File: src/rtl/uart_pkg.sv
// uart_pkg: shared state encoding, default parameters and the baud divisor
// helper for the UART transmit channel.
package uart_pkg;

    localparam int DEF_BYTESIZES   = 8;
    localparam int DEF_BAUDRATE    = 115200;
    localparam int DEF_CLOCK_INPUT = 50_000_000;
    localparam int STATE_W         = 3;

    typedef enum logic [STATE_W-1:0] {
        IDLE    = 3'd0,
        START   = 3'd1,
        T_DATA  = 3'd2,
        PARITY  = 3'd3,
        STOPBIT = 3'd4
    } uart_tx_state_t;

    // Clocks per serial bit; integer division, remainder dropped.
    function automatic int calc_divisor(input int clock_hz, input int baud);
        return clock_hz / baud;
    endfunction

endpackage

File: src/rtl/uart_baud_tick.sv
// uart_baud_tick: bit-period divider. Counts 0..DIVISOR-1 while run is high
// and flags the last count of each bit; held at zero whenever run is low.
module uart_baud_tick #(
    parameter int DIVISOR = 2
) (
    input  logic clock,
    input  logic reset,
    input  logic run,
    output logic tick
);

    localparam int            CW   = (DIVISOR > 1) ? $clog2(DIVISOR) : 1;
    localparam logic [CW-1:0] LAST = CW'(DIVISOR - 1);

    logic [CW-1:0] cnt_q;
    logic [CW-1:0] cnt_d;

    // Next count: clear when stopped, wrap after the last count of a bit.
    always_comb begin
        cnt_d = cnt_q;
        if (!run) begin
            cnt_d = '0;
        end else if (cnt_q == LAST) begin
            cnt_d = '0;
        end else begin
            cnt_d = cnt_q + CW'(1);
        end
    end

    // Counter register with asynchronous clear.
    // NOTE: state registers use non-blocking assignments so every flop samples
    // pre-edge values regardless of block ordering.
    always_ff @(posedge clock or posedge reset) begin
        if (reset) begin
            cnt_q <= '0;
        end else begin
            cnt_q <= cnt_d;
        end
    end

    assign tick = run && (cnt_q == LAST);

endmodule

File: src/rtl/uart_tx.sv
// uart_tx: serial transmit channel. Accepts a word over valid/ready and sends
// start bit, data LSB first, optional even parity, and one stop bit.
// Build option: define UART_TX_PARITY_EN to insert the even-parity bit.
module uart_tx
    import uart_pkg::*;
#(
    parameter int BYTESIZES   = DEF_BYTESIZES,
    parameter int BAUDRATE    = DEF_BAUDRATE,
    parameter int CLOCK_INPUT = DEF_CLOCK_INPUT
) (
    input  logic                 clock,
    input  logic                 reset,
    input  logic                 valid_tx_in,
    input  logic [BYTESIZES-1:0] data_tx_in,
    output logic                 ready_tx_out,
    output logic                 sdata_tx_out,
    output logic                 done_tx_out
);

    localparam int            DIVISOR  = calc_divisor(CLOCK_INPUT, BAUDRATE);
    localparam int            IW       = $clog2(BYTESIZES + 1);
    localparam logic [IW-1:0] LAST_IDX = IW'(BYTESIZES - 1);

    if (DIVISOR < 2) begin : g_divisor_check
        $error("uart_tx: CLOCK_INPUT / BAUDRATE must be at least 2");
    end

    uart_tx_state_t       state_q, state_d;
    logic [BYTESIZES-1:0] shift_q, shift_d;
    logic [IW-1:0]        idx_q,   idx_d;
    logic                 sdata_q, sdata_d;
    logic                 ready_q, ready_d;
    logic                 done_q,  done_d;
    logic                 tick;
`ifdef UART_TX_PARITY_EN
    logic                 par_q,   par_d;
`endif

    uart_baud_tick #(
        .DIVISOR (DIVISOR)
    ) u_baud_tick (
        .clock (clock),
        .reset (reset),
        .run   (state_q != IDLE),
        .tick  (tick)
    );

    // Frame sequencing; the line value for the next bit is computed here so
    // sdata_tx_out comes straight from a flop.
    // NOTE: every variable gets a default before the case, so no path leaves
    // one unassigned and no latch is inferred.
    always_comb begin
        state_d = state_q;
        shift_d = shift_q;
        idx_d   = idx_q;
        sdata_d = sdata_q;
        ready_d = ready_q;
        done_d  = 1'b0;
`ifdef UART_TX_PARITY_EN
        par_d   = par_q;
`endif
        case (state_q)
            IDLE: begin
                if (valid_tx_in && ready_q) begin
                    state_d = START;
                    shift_d = data_tx_in;
                    idx_d   = '0;
                    sdata_d = 1'b0;
                    ready_d = 1'b0;
`ifdef UART_TX_PARITY_EN
                    par_d   = ^data_tx_in;
`endif
                end
            end
            START: begin
                if (tick) begin
                    state_d = T_DATA;
                    idx_d   = '0;
                    sdata_d = shift_q[0];
                end
            end
            T_DATA: begin
                if (tick) begin
                    shift_d = shift_q >> 1;
                    idx_d   = idx_q + IW'(1);
                    if (idx_q == LAST_IDX) begin
`ifdef UART_TX_PARITY_EN
                        state_d = PARITY;
                        sdata_d = par_q;
`else
                        state_d = STOPBIT;
                        sdata_d = 1'b1;
`endif
                    end else begin
                        sdata_d = shift_d[0];
                    end
                end
            end
`ifdef UART_TX_PARITY_EN
            PARITY: begin
                if (tick) begin
                    state_d = STOPBIT;
                    sdata_d = 1'b1;
                end
            end
`endif
            STOPBIT: begin
                if (tick) begin
                    state_d = IDLE;
                    sdata_d = 1'b1;
                    ready_d = 1'b1;
                    done_d  = 1'b1;
                end
            end
            default: begin
                state_d = IDLE;
                sdata_d = 1'b1;
                ready_d = 1'b1;
            end
        endcase
    end

    // State, datapath and output registers; reset aborts any frame in flight.
    always_ff @(posedge clock or posedge reset) begin
        if (reset) begin
            state_q <= IDLE;
            shift_q <= '0;
            idx_q   <= '0;
            sdata_q <= 1'b1;
            ready_q <= 1'b1;
            done_q  <= 1'b0;
`ifdef UART_TX_PARITY_EN
            par_q   <= 1'b0;
`endif
        end else begin
            state_q <= state_d;
            shift_q <= shift_d;
            idx_q   <= idx_d;
            sdata_q <= sdata_d;
            ready_q <= ready_d;
            done_q  <= done_d;
`ifdef UART_TX_PARITY_EN
            par_q   <= par_d;
`endif
        end
    end

    assign sdata_tx_out = sdata_q;
    assign ready_tx_out = ready_q;
    assign done_tx_out  = done_q;

endmodule

File: config.mk
export PLATFORM = ihp-sg13g2
export DESIGN_NAME = uart_tx
export DESIGN_NICKNAME = d
export VERILOG_FILES = /design/src/rtl/uart_pkg.sv /design/src/rtl/uart_baud_tick.sv /design/src/rtl/uart_tx.sv
export SDC_FILE = /design/constraint.sdc
export NUM_CORES = 1
export LEC_CHECK = 0
export BUFFER_PORTS_ARGS = -buffer_cell sg13g2_buf_2
export CAP_MARGIN = 20
export CELL_PAD_IN_SITES_DETAIL_PLACEMENT = 1
export CELL_PAD_IN_SITES_GLOBAL_PLACEMENT = 2
export CORE_ASPECT_RATIO = 1.25
export CORE_MARGIN = 24
export CORE_UTILIZATION = 40
export CTS_CLUSTER_DIAMETER = 50
export DETAILED_ROUTE_END_ITERATION = 7
export PLACE_DENSITY_LB_ADDON = 0.1
export SYNTH_ARGS = -nofsm -noshare
export SYNTH_HDL_FRONTEND = slang
export SYNTH_SLANG_ARGS = --single-unit
File: constraint.sdc
create_clock -name clock -period 1.5 [get_ports clock]
set_clock_uncertainty 0.05 [all_clocks]
set_input_delay 0 -clock clock [delete_from_list [all_inputs] [get_ports clock]]
set_output_delay 0 -clock clock [all_outputs]
set_load 0.05 [all_outputs]
==> qor.yml, run 1 <==
timing:
  drv_fanout: 0
  worst_hold_slack_ns: 0.0324
  setup_tns_ns: 0
  slew_viol_final: 0
  slew_headroom_pct: 84.9
  min_period_ns: 1.32
  hold_violations: 0
  post-route-period-util_pct: 87.8
  rsz0062_at_grt: "no"
  tightest_slew_ns: 0.378
  fmax_mhz: 760
  finalSetupViolCount: 0
floorplanning:
  die_width_um: 120
  n_tap_cell: 0
  core-area_sq_mm: 0.00626
  die-area_sq_mm: 0.0166
  initial_core_util_pct: 41.7
  rows: 23
  die_y_um: 138
  ios: 14
routing:
  viasPerCell: 6.19
  ant_nets: 0
  firstDrtPassIters: 4
  metal4_length_um: 11
  vias: 1108
  wl_metal2_mm: 2.93
  dr_wl_metal3_mm: 1.78
  drt_iter0_drc: 45
  wl_per_cell_um: 26.3
  wirelength_mm: 4.72
  drc: 0
hold_path:
  holdPathEnd: "shift_q[5]"
  whs_path_depth: 3
  min_from: "data_tx_in[5]"
  hold_path_class: "in2reg"
finish:
  seq_area_sq_mm: 0.00132
  layout.nets: 191
  nFillCells: 439
  multi_input_area_sq_mm: 0.00120
  layout-drive-gt1-share_pct: 14.5
  area_delta_synth_final_pct: 10.6
  antenna_cells: 0
setup_path:
  critical_path_class: "reg2reg"
  reg2regPathDepth: 5
  arrival_ns: 1.35
  critPathLaunchType: "register"
  crit_fanout: 7
  cp.required_ns: 1.53
  r2r_end: "shift_q[4]"
  endpoint_kind: "register"
  reg2reg_slack_ns: 0.18
  worstReg2RegStart: "u_baud_tick.cnt_q[1]"
clocking:
  cts_tree: "done"
  cts_sinks: 27
  cts_setup_buffers: 0
  path_clk_slew_ns: 0.05
  cts_made_buffers: 5
  clk_latency_ns: 0.20
  cts_max_level: 2
  cts_resized: 0
  ctsHoldBuffers: 1
  clock_path_buffers: 2
  cts_root_buffer: "buf_4"
yosys:
  synth_area_sq_mm: 0.00261
  synth_top_cell_by_area: "dfrbpq_1"
  dominantRegCellSynth: "dfrbpq_1"
  ys_types: 30
  synth_area_leaders: "dfrbpq_1 51%, mux2_1 10%, nor2_1 5.0%, nand2_1 3.1%, o21ai_1 2.4%"
  netlist_instances: 150
  yosysMostFrequentCell: "dfrbpq_1"
  avgSynthCellArea_sq_um: 17.4
  yosysSeqAreaShare_pct: 50.7
  syn-num-nets: 161
  ys_warn_count: 1
  ys_ff_latch: 27
  yosysTopAreaCellShare_pct: 50.7
  synthTopCellsByCount: "27 x dfrbpq_1, 18 x nor2_1, 15 x mux2_1"
power:
  vdd_drop_max_uv: 2860
  leakagePower_uw: 0.206
  p_per_area_mw_per_mm2: 453
place:
  place.gp.congestion: 0.483
  hpwl_mm: 3.66
  portBuffers: 13
global_routing:
  grt_pass1_vias: 1193
  grt_pass1_wl_mm: 7.55
  overflow: 0
  grt_antenna_before_repair: 0
  gr-usage-all-layers_pct: 4.09
  grt_max_degree: 9
flow_run:
  drv_cap: 0
status:
  status: "complete, no violations"
[registers in the layout, summed over array words and instances, names as in the netlist]
register / flops
done_tx_out: 1
idx_q: 4
ready_tx_out: 1
sdata_tx_out: 1
shift_q: 8
state_q: 3
u_baud_tick.cnt_q: 9
[cells in the final DEF, fill, tap and decap left out, types with 2 or more instances in the layout]
cell type and instances:
nand3b_1 2, buf_1 14, a21o_1 2, xor2_1 4, nand4_1 3, a21oi_1 6, inv_1 9, mux2_1 15
nor4_1 4, dfrbpq_1 27, buf_4 5, a221oi_1 2, nand2b_1 4, nor2_1 18, nor2_2 3, xnor2_1 4
and2_1 4, nand3_1 3, buf_2 14, nor3_1 6, a22oi_1 3, o21ai_1 7, nand2_1 11
[worst max-delay path: stages (launching register included)]
cell	delay, ns
dfrbpq_1	0.22
nand3b_1	0.18
or4_1	0.32
nor2_2	0.14
nor2_2	0.13
mux2_1	0.17
[layer usage]
layer | global-route usage (%) | part of all wire [%] | up-vias
Metal1 | - | - | 598
Metal2 | 11.3 | 62 | 504
Metal3 | 5.61 | 38 | 6
Metal4 | 0 | 0.23 | 0
Metal5 | 0 | 0 | -
[worst max-delay path by stage]
stage / startpoint / endpoint
after floorplan: u_baud_tick.cnt_q[1] / shift_q[1]
after global placement: state_q[2] / shift_q[6]
after detailed placement: u_baud_tick.cnt_q[1] / shift_q[4]
after CTS: u_baud_tick.cnt_q[1] / shift_q[4]
after global routing: u_baud_tick.cnt_q[1] / shift_q[6]
final: u_baud_tick.cnt_q[1] / shift_q[4]
[cell type report]
cell class / count / share of cell area (%)
clock buffer: 5 / 2.51
clock inverter: 1 / 0.189
inverter: 8 / 1.51
multi-input combinational: 109 / 41.5
sequential: 27 / 45.8
timing repair buffer: 29 / 8.49
[cells by family after synthesis]
kind of cell    count (synthesis)  share of synthesized area, %
simple gates                   66                          23.1
flops                          27                          50.7
buf+inv                        14                          3.47
compound gates                 20                          7.85
mux                            15                          10.4
xor+xnor                        8                          4.45
[through the flow]
step	area [sq um]	power (uW)	util [%]	cells	setup WS (ns)
global route	2890	1350	46.1	179	0.0935
floorplan	2610	1020	-	150	0.346
global placement	2790	1040	44.6	172	0.186
finish	2890	1310	46.1	179	0.184
detailed placement	2790	1040	44.6	172	0.191
CTS	2890	1320	46.1	179	0.174
[power breakdown]
| group | internal [uW] | switching, uW |
|---|---|---|
| clock | 125 | 153 |
| sequential | 963 | 9.07 |
| combinational | 26.7 | 29.4 |
| total | 1120 | 191 |
Note: power is estimated with default switching activity, not from simulation.
==> inputs of run 2 (changes only) <==
ABC_AREA = 1   (was default)
CORE_UTILIZATION = 25   (was 40)
HOLD_SLACK_MARGIN = 0.02   (was default)
==> run 2 against run 1 <==
- cell area down 3.8%
- total power down 2.8%
- register-to-register slack better by 0.05 ns
- cell count up 9.5%
- global-route usage down 0.96 points
- sequential share of layout area up 1.8 points
- highest routed layer unchanged
- fmax up 4.3%
- critical path type unchanged
- critical path depth up 4
- core utilization down 18 points
- largest power group unchanged
- count of clock-buffer cells in the layout unchanged
- die area up 33%
- via count up 0.90%
==> qor.yml, run 2 <==
floorplanning:
  die_y_um: 160  # +16%
  core-area_sq_mm: 0.00984  # +57%
  initial_core_util_pct: 25.6  # -16 points
  die-area_sq_mm: 0.0221  # +33%
  die_width_um: 138  # +15%
  n_tap_cell: 0  # unchanged
  rows: 29  # +26%
  ios: 14  # unchanged
yosys:
  avgSynthCellArea_sq_um: 14.9  # -14%
  synth_comb_area_leader: "simple AND/OR/NAND/NOR gates"
  yosysSeqAreaShare_pct: 52.5  # +1.9 points
  synth-compound-area-share_pct: 11.4  # +3.5 points
  yosysMostFrequentCell: "dfrbpq_1"
  yosysTopAreaCellShare_pct: 52.5  # +1.9 points
  netlist_instances: 169  # +13%
  dominantRegCellSynth: "dfrbpq_1"
  ys_types: 18  # -40%
  synth_top_cell_by_area: "dfrbpq_1"
  synthTopCellsByCount: "27 x dfrbpq_1, 24 x nand2_1, 23 x inv_1"
  synth_area_sq_mm: 0.00252  # -3.5%
  ys_ff_latch: 27  # unchanged
  ys_warn_count: 1  # unchanged
  synth_xor_area_share_pct: 0  # -4.4 points
  yosys.area_share.simple_pct: 28.4  # +5.2 points
  synth_area_leaders: "dfrbpq_1 53%, nand2_1 6.9%, nor2_1 6.1%, o21ai_1 5.8%, a21oi_1 5.0%"
  synthMuxAreaShare_pct: 0  # -10 points
  syn-num-nets: 180  # +12%
timing:
  finalSetupViolCount: 0  # unchanged
  fmax_mhz: 793  # +4.3%
  setup_tns_ns: 0  # unchanged
  post-route-period-util_pct: 84.1  # -3.6 points
  min_period_ns: 1.26  # -0.0546 ns
  rsz0062_at_grt: "no"
  slew_headroom_pct: 91.7  # +6.8 points
  hold_violations: 0  # unchanged
  slew_viol_final: 0  # unchanged
  fin_ws_ns: 0.238  # +0.0546 ns
  worst_hold_slack_ns: 0.0259  # -0.00656 ns
  tightest_slew_ns: 0.207  # -0.170 ns
  drv_fanout: 0  # unchanged
setup_path:
  worstReg2RegStart: "state_q[0]"
  critPathLaunchType: "register"
  cp.required_ns: 1.51  # -0.02 ns
  endpoint_kind: "register"
  critical_path_class: "reg2reg"
  crit_fanout: 8  # +1
  reg2regPathDepth: 9  # +4
  arrival_ns: 1.27  # -0.08 ns
  r2r_end: "shift_q[6]"
  reg2reg_slack_ns: 0.24  # +0.05 ns
place:
  portBuffers: 13  # unchanged
  hpwl_mm: 3.83  # +4.8%
  post-place-ws_ns: 0.250  # +0.0587 ns
  place.gp.congestion: 0.464  # -4.1%
finish:
  layout_common_cells: "27 x dfrbpq_1, 24 x nand2_1, 24 x inv_1, 21 x nor2_1, 16 x o21ai_1"
  seq_area_sq_mm: 0.00132  # unchanged
  area_delta_synth_final_pct: 10.2
  top_regs: "u_baud_tick.cnt_q: 9 flops, shift_q: 8 flops, idx_q: 4 flops"
  layout.nets: 208  # +8.9%
  final_common_cell: "dfrbpq_1"
  regMostFlops: "u_baud_tick.cnt_q"
  multi_input_area_sq_mm: 0.00100  # -16%
  layout-drive-gt1-share_pct: 20.9  # +6.4 points
  nFillCells: 755  # +72%
  largest_reg_flops: 9  # unchanged
  antenna_cells: 0  # unchanged
global_routing:
  gr-usage-all-layers_pct: 3.13  # -0.96 points
  grt_antenna_before_repair: 0  # unchanged
  grt_pass1_vias: 1228  # +2.9%
  grt_pass1_wl_mm: 7.75  # +2.7%
  grt_max_degree: 9  # unchanged
  overflow: 0  # unchanged
routing:
  ant_nets: 0  # unchanged
  vias: 1118  # +0.90%
  wl_per_cell_um: 23.7  # -9.9%
  wirelength_mm: 4.65  # -1.3%
  drt_iter0_drc: 46  # +2.2%
  drc: 0  # unchanged
  firstDrtPassIters: 4  # unchanged
  viasPerCell: 5.70  # -7.8%
flow_run:
  drv_cap: 0  # unchanged
status:
  status: "complete, no violations"
power:
  power_uw: 1270  # -2.8%
  vdd_drop_max_uv: 5660  # +98%
  leakagePower_uw: 0.431  # +110%
  p_per_area_mw_per_mm2: 457  # +1.0%
clocking:
  clk_latency_ns: 0.20  # about the same
  clock_path_buffers: 2  # unchanged
  cts_resized: 0  # unchanged
  cts_sinks: 27  # unchanged
  cts_tree: "done"
  cts_max_level: 2  # unchanged
  cts_made_buffers: 5  # unchanged
  cts_root_buffer: "buf_4"
  path_clk_slew_ns: 0.05  # about the same
hold_path:
  hold_path_class: "in2reg"
  holdPathEnd: "shift_q[4]"
  min_from: "data_tx_in[4]"
  whs_path_depth: 5  # +2
## run 2: cells by family after synthesis
logic type,count (synthesis)
flip-flops,27
AO/OA/AOI/OAI,31
buffers and inverters,28
AND/OR/NAND/NOR,83
## run 2: report_power, final
part | internal (uW) | switching [uW] | total, uW
registers | 952 | 1.04 | 953
logic | 17.7 | 19.4 | 37.1
clock network | 125 | 154 | 280
total | 1100 | 174 | 1270
## run 2: how the worst max path moves through the flow
stage | startpoint | to | slack, ns | depth (start not counted)
after floorplan | ready_tx_out | idx_q[1] | 0.44 | 7
after global placement | state_q[0] | shift_q[6] | 0.31 | 9
after detailed placement | state_q[0] | shift_q[6] | 0.25 | 9
after CTS | state_q[0] | shift_q[6] | 0.23 | 9
after global routing | state_q[0] | shift_q[6] | 0.05 | 9
final | state_q[0] | shift_q[6] | 0.24 | 9
## run 2: what timing repair did
action,CTS,global route
hold buffers,3,0
setup buffers,0,0
hold endpoints to repair,3,0
## run 2: stage by stage
stage          cell area (sq um)  utilization (%)  cells
5_1_grt                     2780             28.2    196
6_report                    2780             28.2    196
2_1_floorplan               2520                -    169
3_3_place_gp                2650             26.9    187
3_5_place_dp                2650             26.9    187
4_1_cts                     2780             28.2    196
## run 2: layout make-up
type,count,area share [%]
timing repair buffer,23,8.17
sequential,27,47.6
clock buffer,5,2.61
inverter,26,5.29
clock inverter,1,0.196
multi-input combinational,114,36.1
## run 2: layer usage
| metal | wire length, um | track usage [%] |
|---|---|---|
| Metal5 | 0 | 0 |
| Metal3 | 1800 | 4.56 |
| Metal4 | 22 | 0 |
| Metal2 | 2830 | 8.44 |
## run 2: worst max-delay path, stage by stage (launching register included)
cell and delay, ns:
dfrbpq_1 0.21, nor2_2 0.11, inv_2 0.06, nor2_2 0.13
buf_1 0.16, buf_1 0.17, nor2_1 0.06, a21oi_1 0.07
nand2_1 0.07, o21ai_1 0.05
==> inputs of run 3 (changes only) <==
clock period = 1.1 ns   (was 1.5 ns; I/O delays follow)
==> run 3 against run 2 <==
- clock power rose by 38%
- cell count rose by 15%
- global-route usage increased by 0.14 points
- core utilization is 3.4 points higher
- total power grew 38%
- non-clock buffer count is 30 higher
- highest routed layer unchanged
==> qor.yml, run 3 (same netlist as run 2, synthesis figures left out) <==
status:
  status: "complete, no violations"
finish:
  layout_common_cells: "27 x buf_1, 22 x inv_1, 22 x dfrbpq_1, 20 x nand2_1, 19 x nor2_1"
  top_regs: "u_baud_tick.cnt_q: 9 flops, shift_q: 8 flops, idx_q: 4 flops"
  final_cells: 226  # +15%
  final_common_cell: "buf_1"
  largest_reg_flops: 9  # unchanged
  regMostFlops: "u_baud_tick.cnt_q"
  antenna_cells: 0  # unchanged
  layout-drive-gt1-share_pct: 26.5  # +5.6 points
  layout.nets: 238  # +14%
  area_delta_synth_final_pct: 23.3
timing:
  finalSetupViolCount: 0  # unchanged
  slew_headroom_pct: 90.4  # -1.3 points
  rsz0062_at_grt: "yes"
  drv_fanout: 0  # unchanged
  fmax_mhz: 943  # +19%
  worst_hold_slack_ns: 0.0347  # +0.00881 ns
  min_period_ns: 1.06  # -0.201 ns
  hold_violations: 0  # unchanged
  slew_viol_final: 0  # unchanged
  tightest_slew_ns: 0.240  # +0.0326 ns
  post-route-period-util_pct: 96.4  # +12 points
setup_path:
  worstReg2RegStart: "u_baud_tick.cnt_q[8]"
  arrival_ns: 1.08  # -0.19 ns
  reg2regPathDepth: 6  # -3
  critPathLaunchType: "register"
  cp.required_ns: 1.12  # -0.39 ns
  r2r_end: "idx_q[3]"
  critical_path_class: "reg2reg"
  reg2reg_slack_ns: 0.04  # -0.20 ns
  endpoint_kind: "register"
  cp-startpoint: "u_baud_tick.cnt_q[8]"
  crit_fanout: 7  # -1
clocking:
  clock_path_buffers: 2  # unchanged
  path_clk_slew_ns: 0.05  # about the same
  clk_latency_ns: 0.20  # about the same
  cts_root_buffer: "buf_4"
  cts_sinks: 27  # unchanged
  cts_made_buffers: 5  # unchanged
  cts_max_level: 2  # unchanged
  cts_tree: "done"
place:
  hpwl_mm: 4.01  # +4.5%
  place.gp.congestion: 0.462  # -0.26%
  dp.cells: 202  # +8.0%
  portBuffers: 13  # unchanged
routing:
  drc: 0  # unchanged
  viasPerCell: 5.46  # -4.3%
  firstDrtPassIters: 4  # unchanged
  drt_iter0_drc: 73  # +59%
  wl_per_cell_um: 22.1  # -6.8%
  ant_nets: 0  # unchanged
  wirelength_mm: 5.00  # +7.5%
  vias: 1234  # +10%
hold_path:
  hold_path_class: "in2reg"
  whs_path_depth: 5  # unchanged
  min_from: "data_tx_in[6]"
  holdPathEnd: "shift_q[6]"
global_routing:
  overflow: 0  # unchanged
  grt_pass1_wl_mm: 8.06  # +4.1%
  grt_pass1_vias: 1303  # +6.1%
  grt_antenna_before_repair: 0  # unchanged
  grt_max_degree: 9  # unchanged
  gr-usage-all-layers_pct: 3.28  # +0.14 points
floorplanning:
  n_tap_cell: 0  # unchanged
  rows: 29  # unchanged
  die-area_sq_mm: 0.0221  # unchanged
  initial_core_util_pct: 25.6  # unchanged
  ios: 14  # unchanged
  core-area_sq_mm: 0.00984  # unchanged
  die_y_um: 160  # unchanged
  die_width_um: 138  # unchanged
power:
  leakagePower_uw: 0.411  # -4.6%
  vdd_drop_max_uv: 3560  # -37%
  p_per_area_mw_per_mm2: 562  # +23%
flow_run:
  drv_cap: 0  # unchanged
==> run 3: layer usage <==
| metal | track usage, % | up-vias | wire, um |
|---|---|---|---|
| Metal5 | 0 | - | 0 |
| Metal4 | 0 | 0 | 8 |
| Metal3 | 4.64 | 6 | 1930 |
| Metal2 | 9.01 | 547 | 3070 |
| Metal1 | - | 681 | - |
==> run 3: layout make-up <==
cell class	count	area, sq um
fill	752	6730
clock buffer	5	72.6
multi-input combinational	114	1030
sequential	27	1330
timing repair buffer	53	512
inverter	26	151
clock inverter	1	5.44
==> run 3: critical path, stage by stage (launching register included) <==
cell      delay (ns)
dfrbpq_2        0.19
nand2_1         0.07
nor3_2          0.13
nand3_1         0.15
a21oi_2         0.20
nand2_1         0.09
o21ai_1         0.05
==> run 3: how the worst max path moves through the flow <==
stage | endpoint | slack, ns | cells after the start
floorplan | idx_q[1] | 0.04 | 7
global placement | shift_q[4] | -0.01 | 8
detailed placement | shift_q[5] | -0.02 | 8
CTS | idx_q[2] | -0.0009 | 7
global route | idx_q[3] | -0.04 | 7
finish | idx_q[3] | 0.04 | 6
==> run 3: what timing repair did <==
action | 4_1_cts | 5_1_grt
setup endpoints to repair | 12 | 17
pin swaps | 5 | 8
gates resized for setup | 7 | 11
hold buffers | 6 | 1
hold endpoints to repair | 6 | 1
setup buffers | 2 | 9
==> run 3: where the power goes <==
group / internal (uW) / total [uW] / switching [uW]
sequential: 1300 / 1300 / 1.48
combinational: 31.3 / 58.9 / 27.6
clock: 171 / 387 / 216
total: 1500 / 1750 / 245
==> run 3: metrics by stage <==
stage               setup slack (ns)  area (sq um)  util (%)  total power (uW)   TNS (ns)
floorplan                     0.0367          2520         -              1340          0
global placement            -0.00964          2770      28.1              1360    -0.0127
detailed placement           -0.0208          2770      28.1              1360    -0.0786
CTS                        -0.000865          2970      30.2              1760  -0.000979
global route                 -0.0425          3110      31.6              1810     -0.187
finish                        0.0393          3110      31.6              1750          0
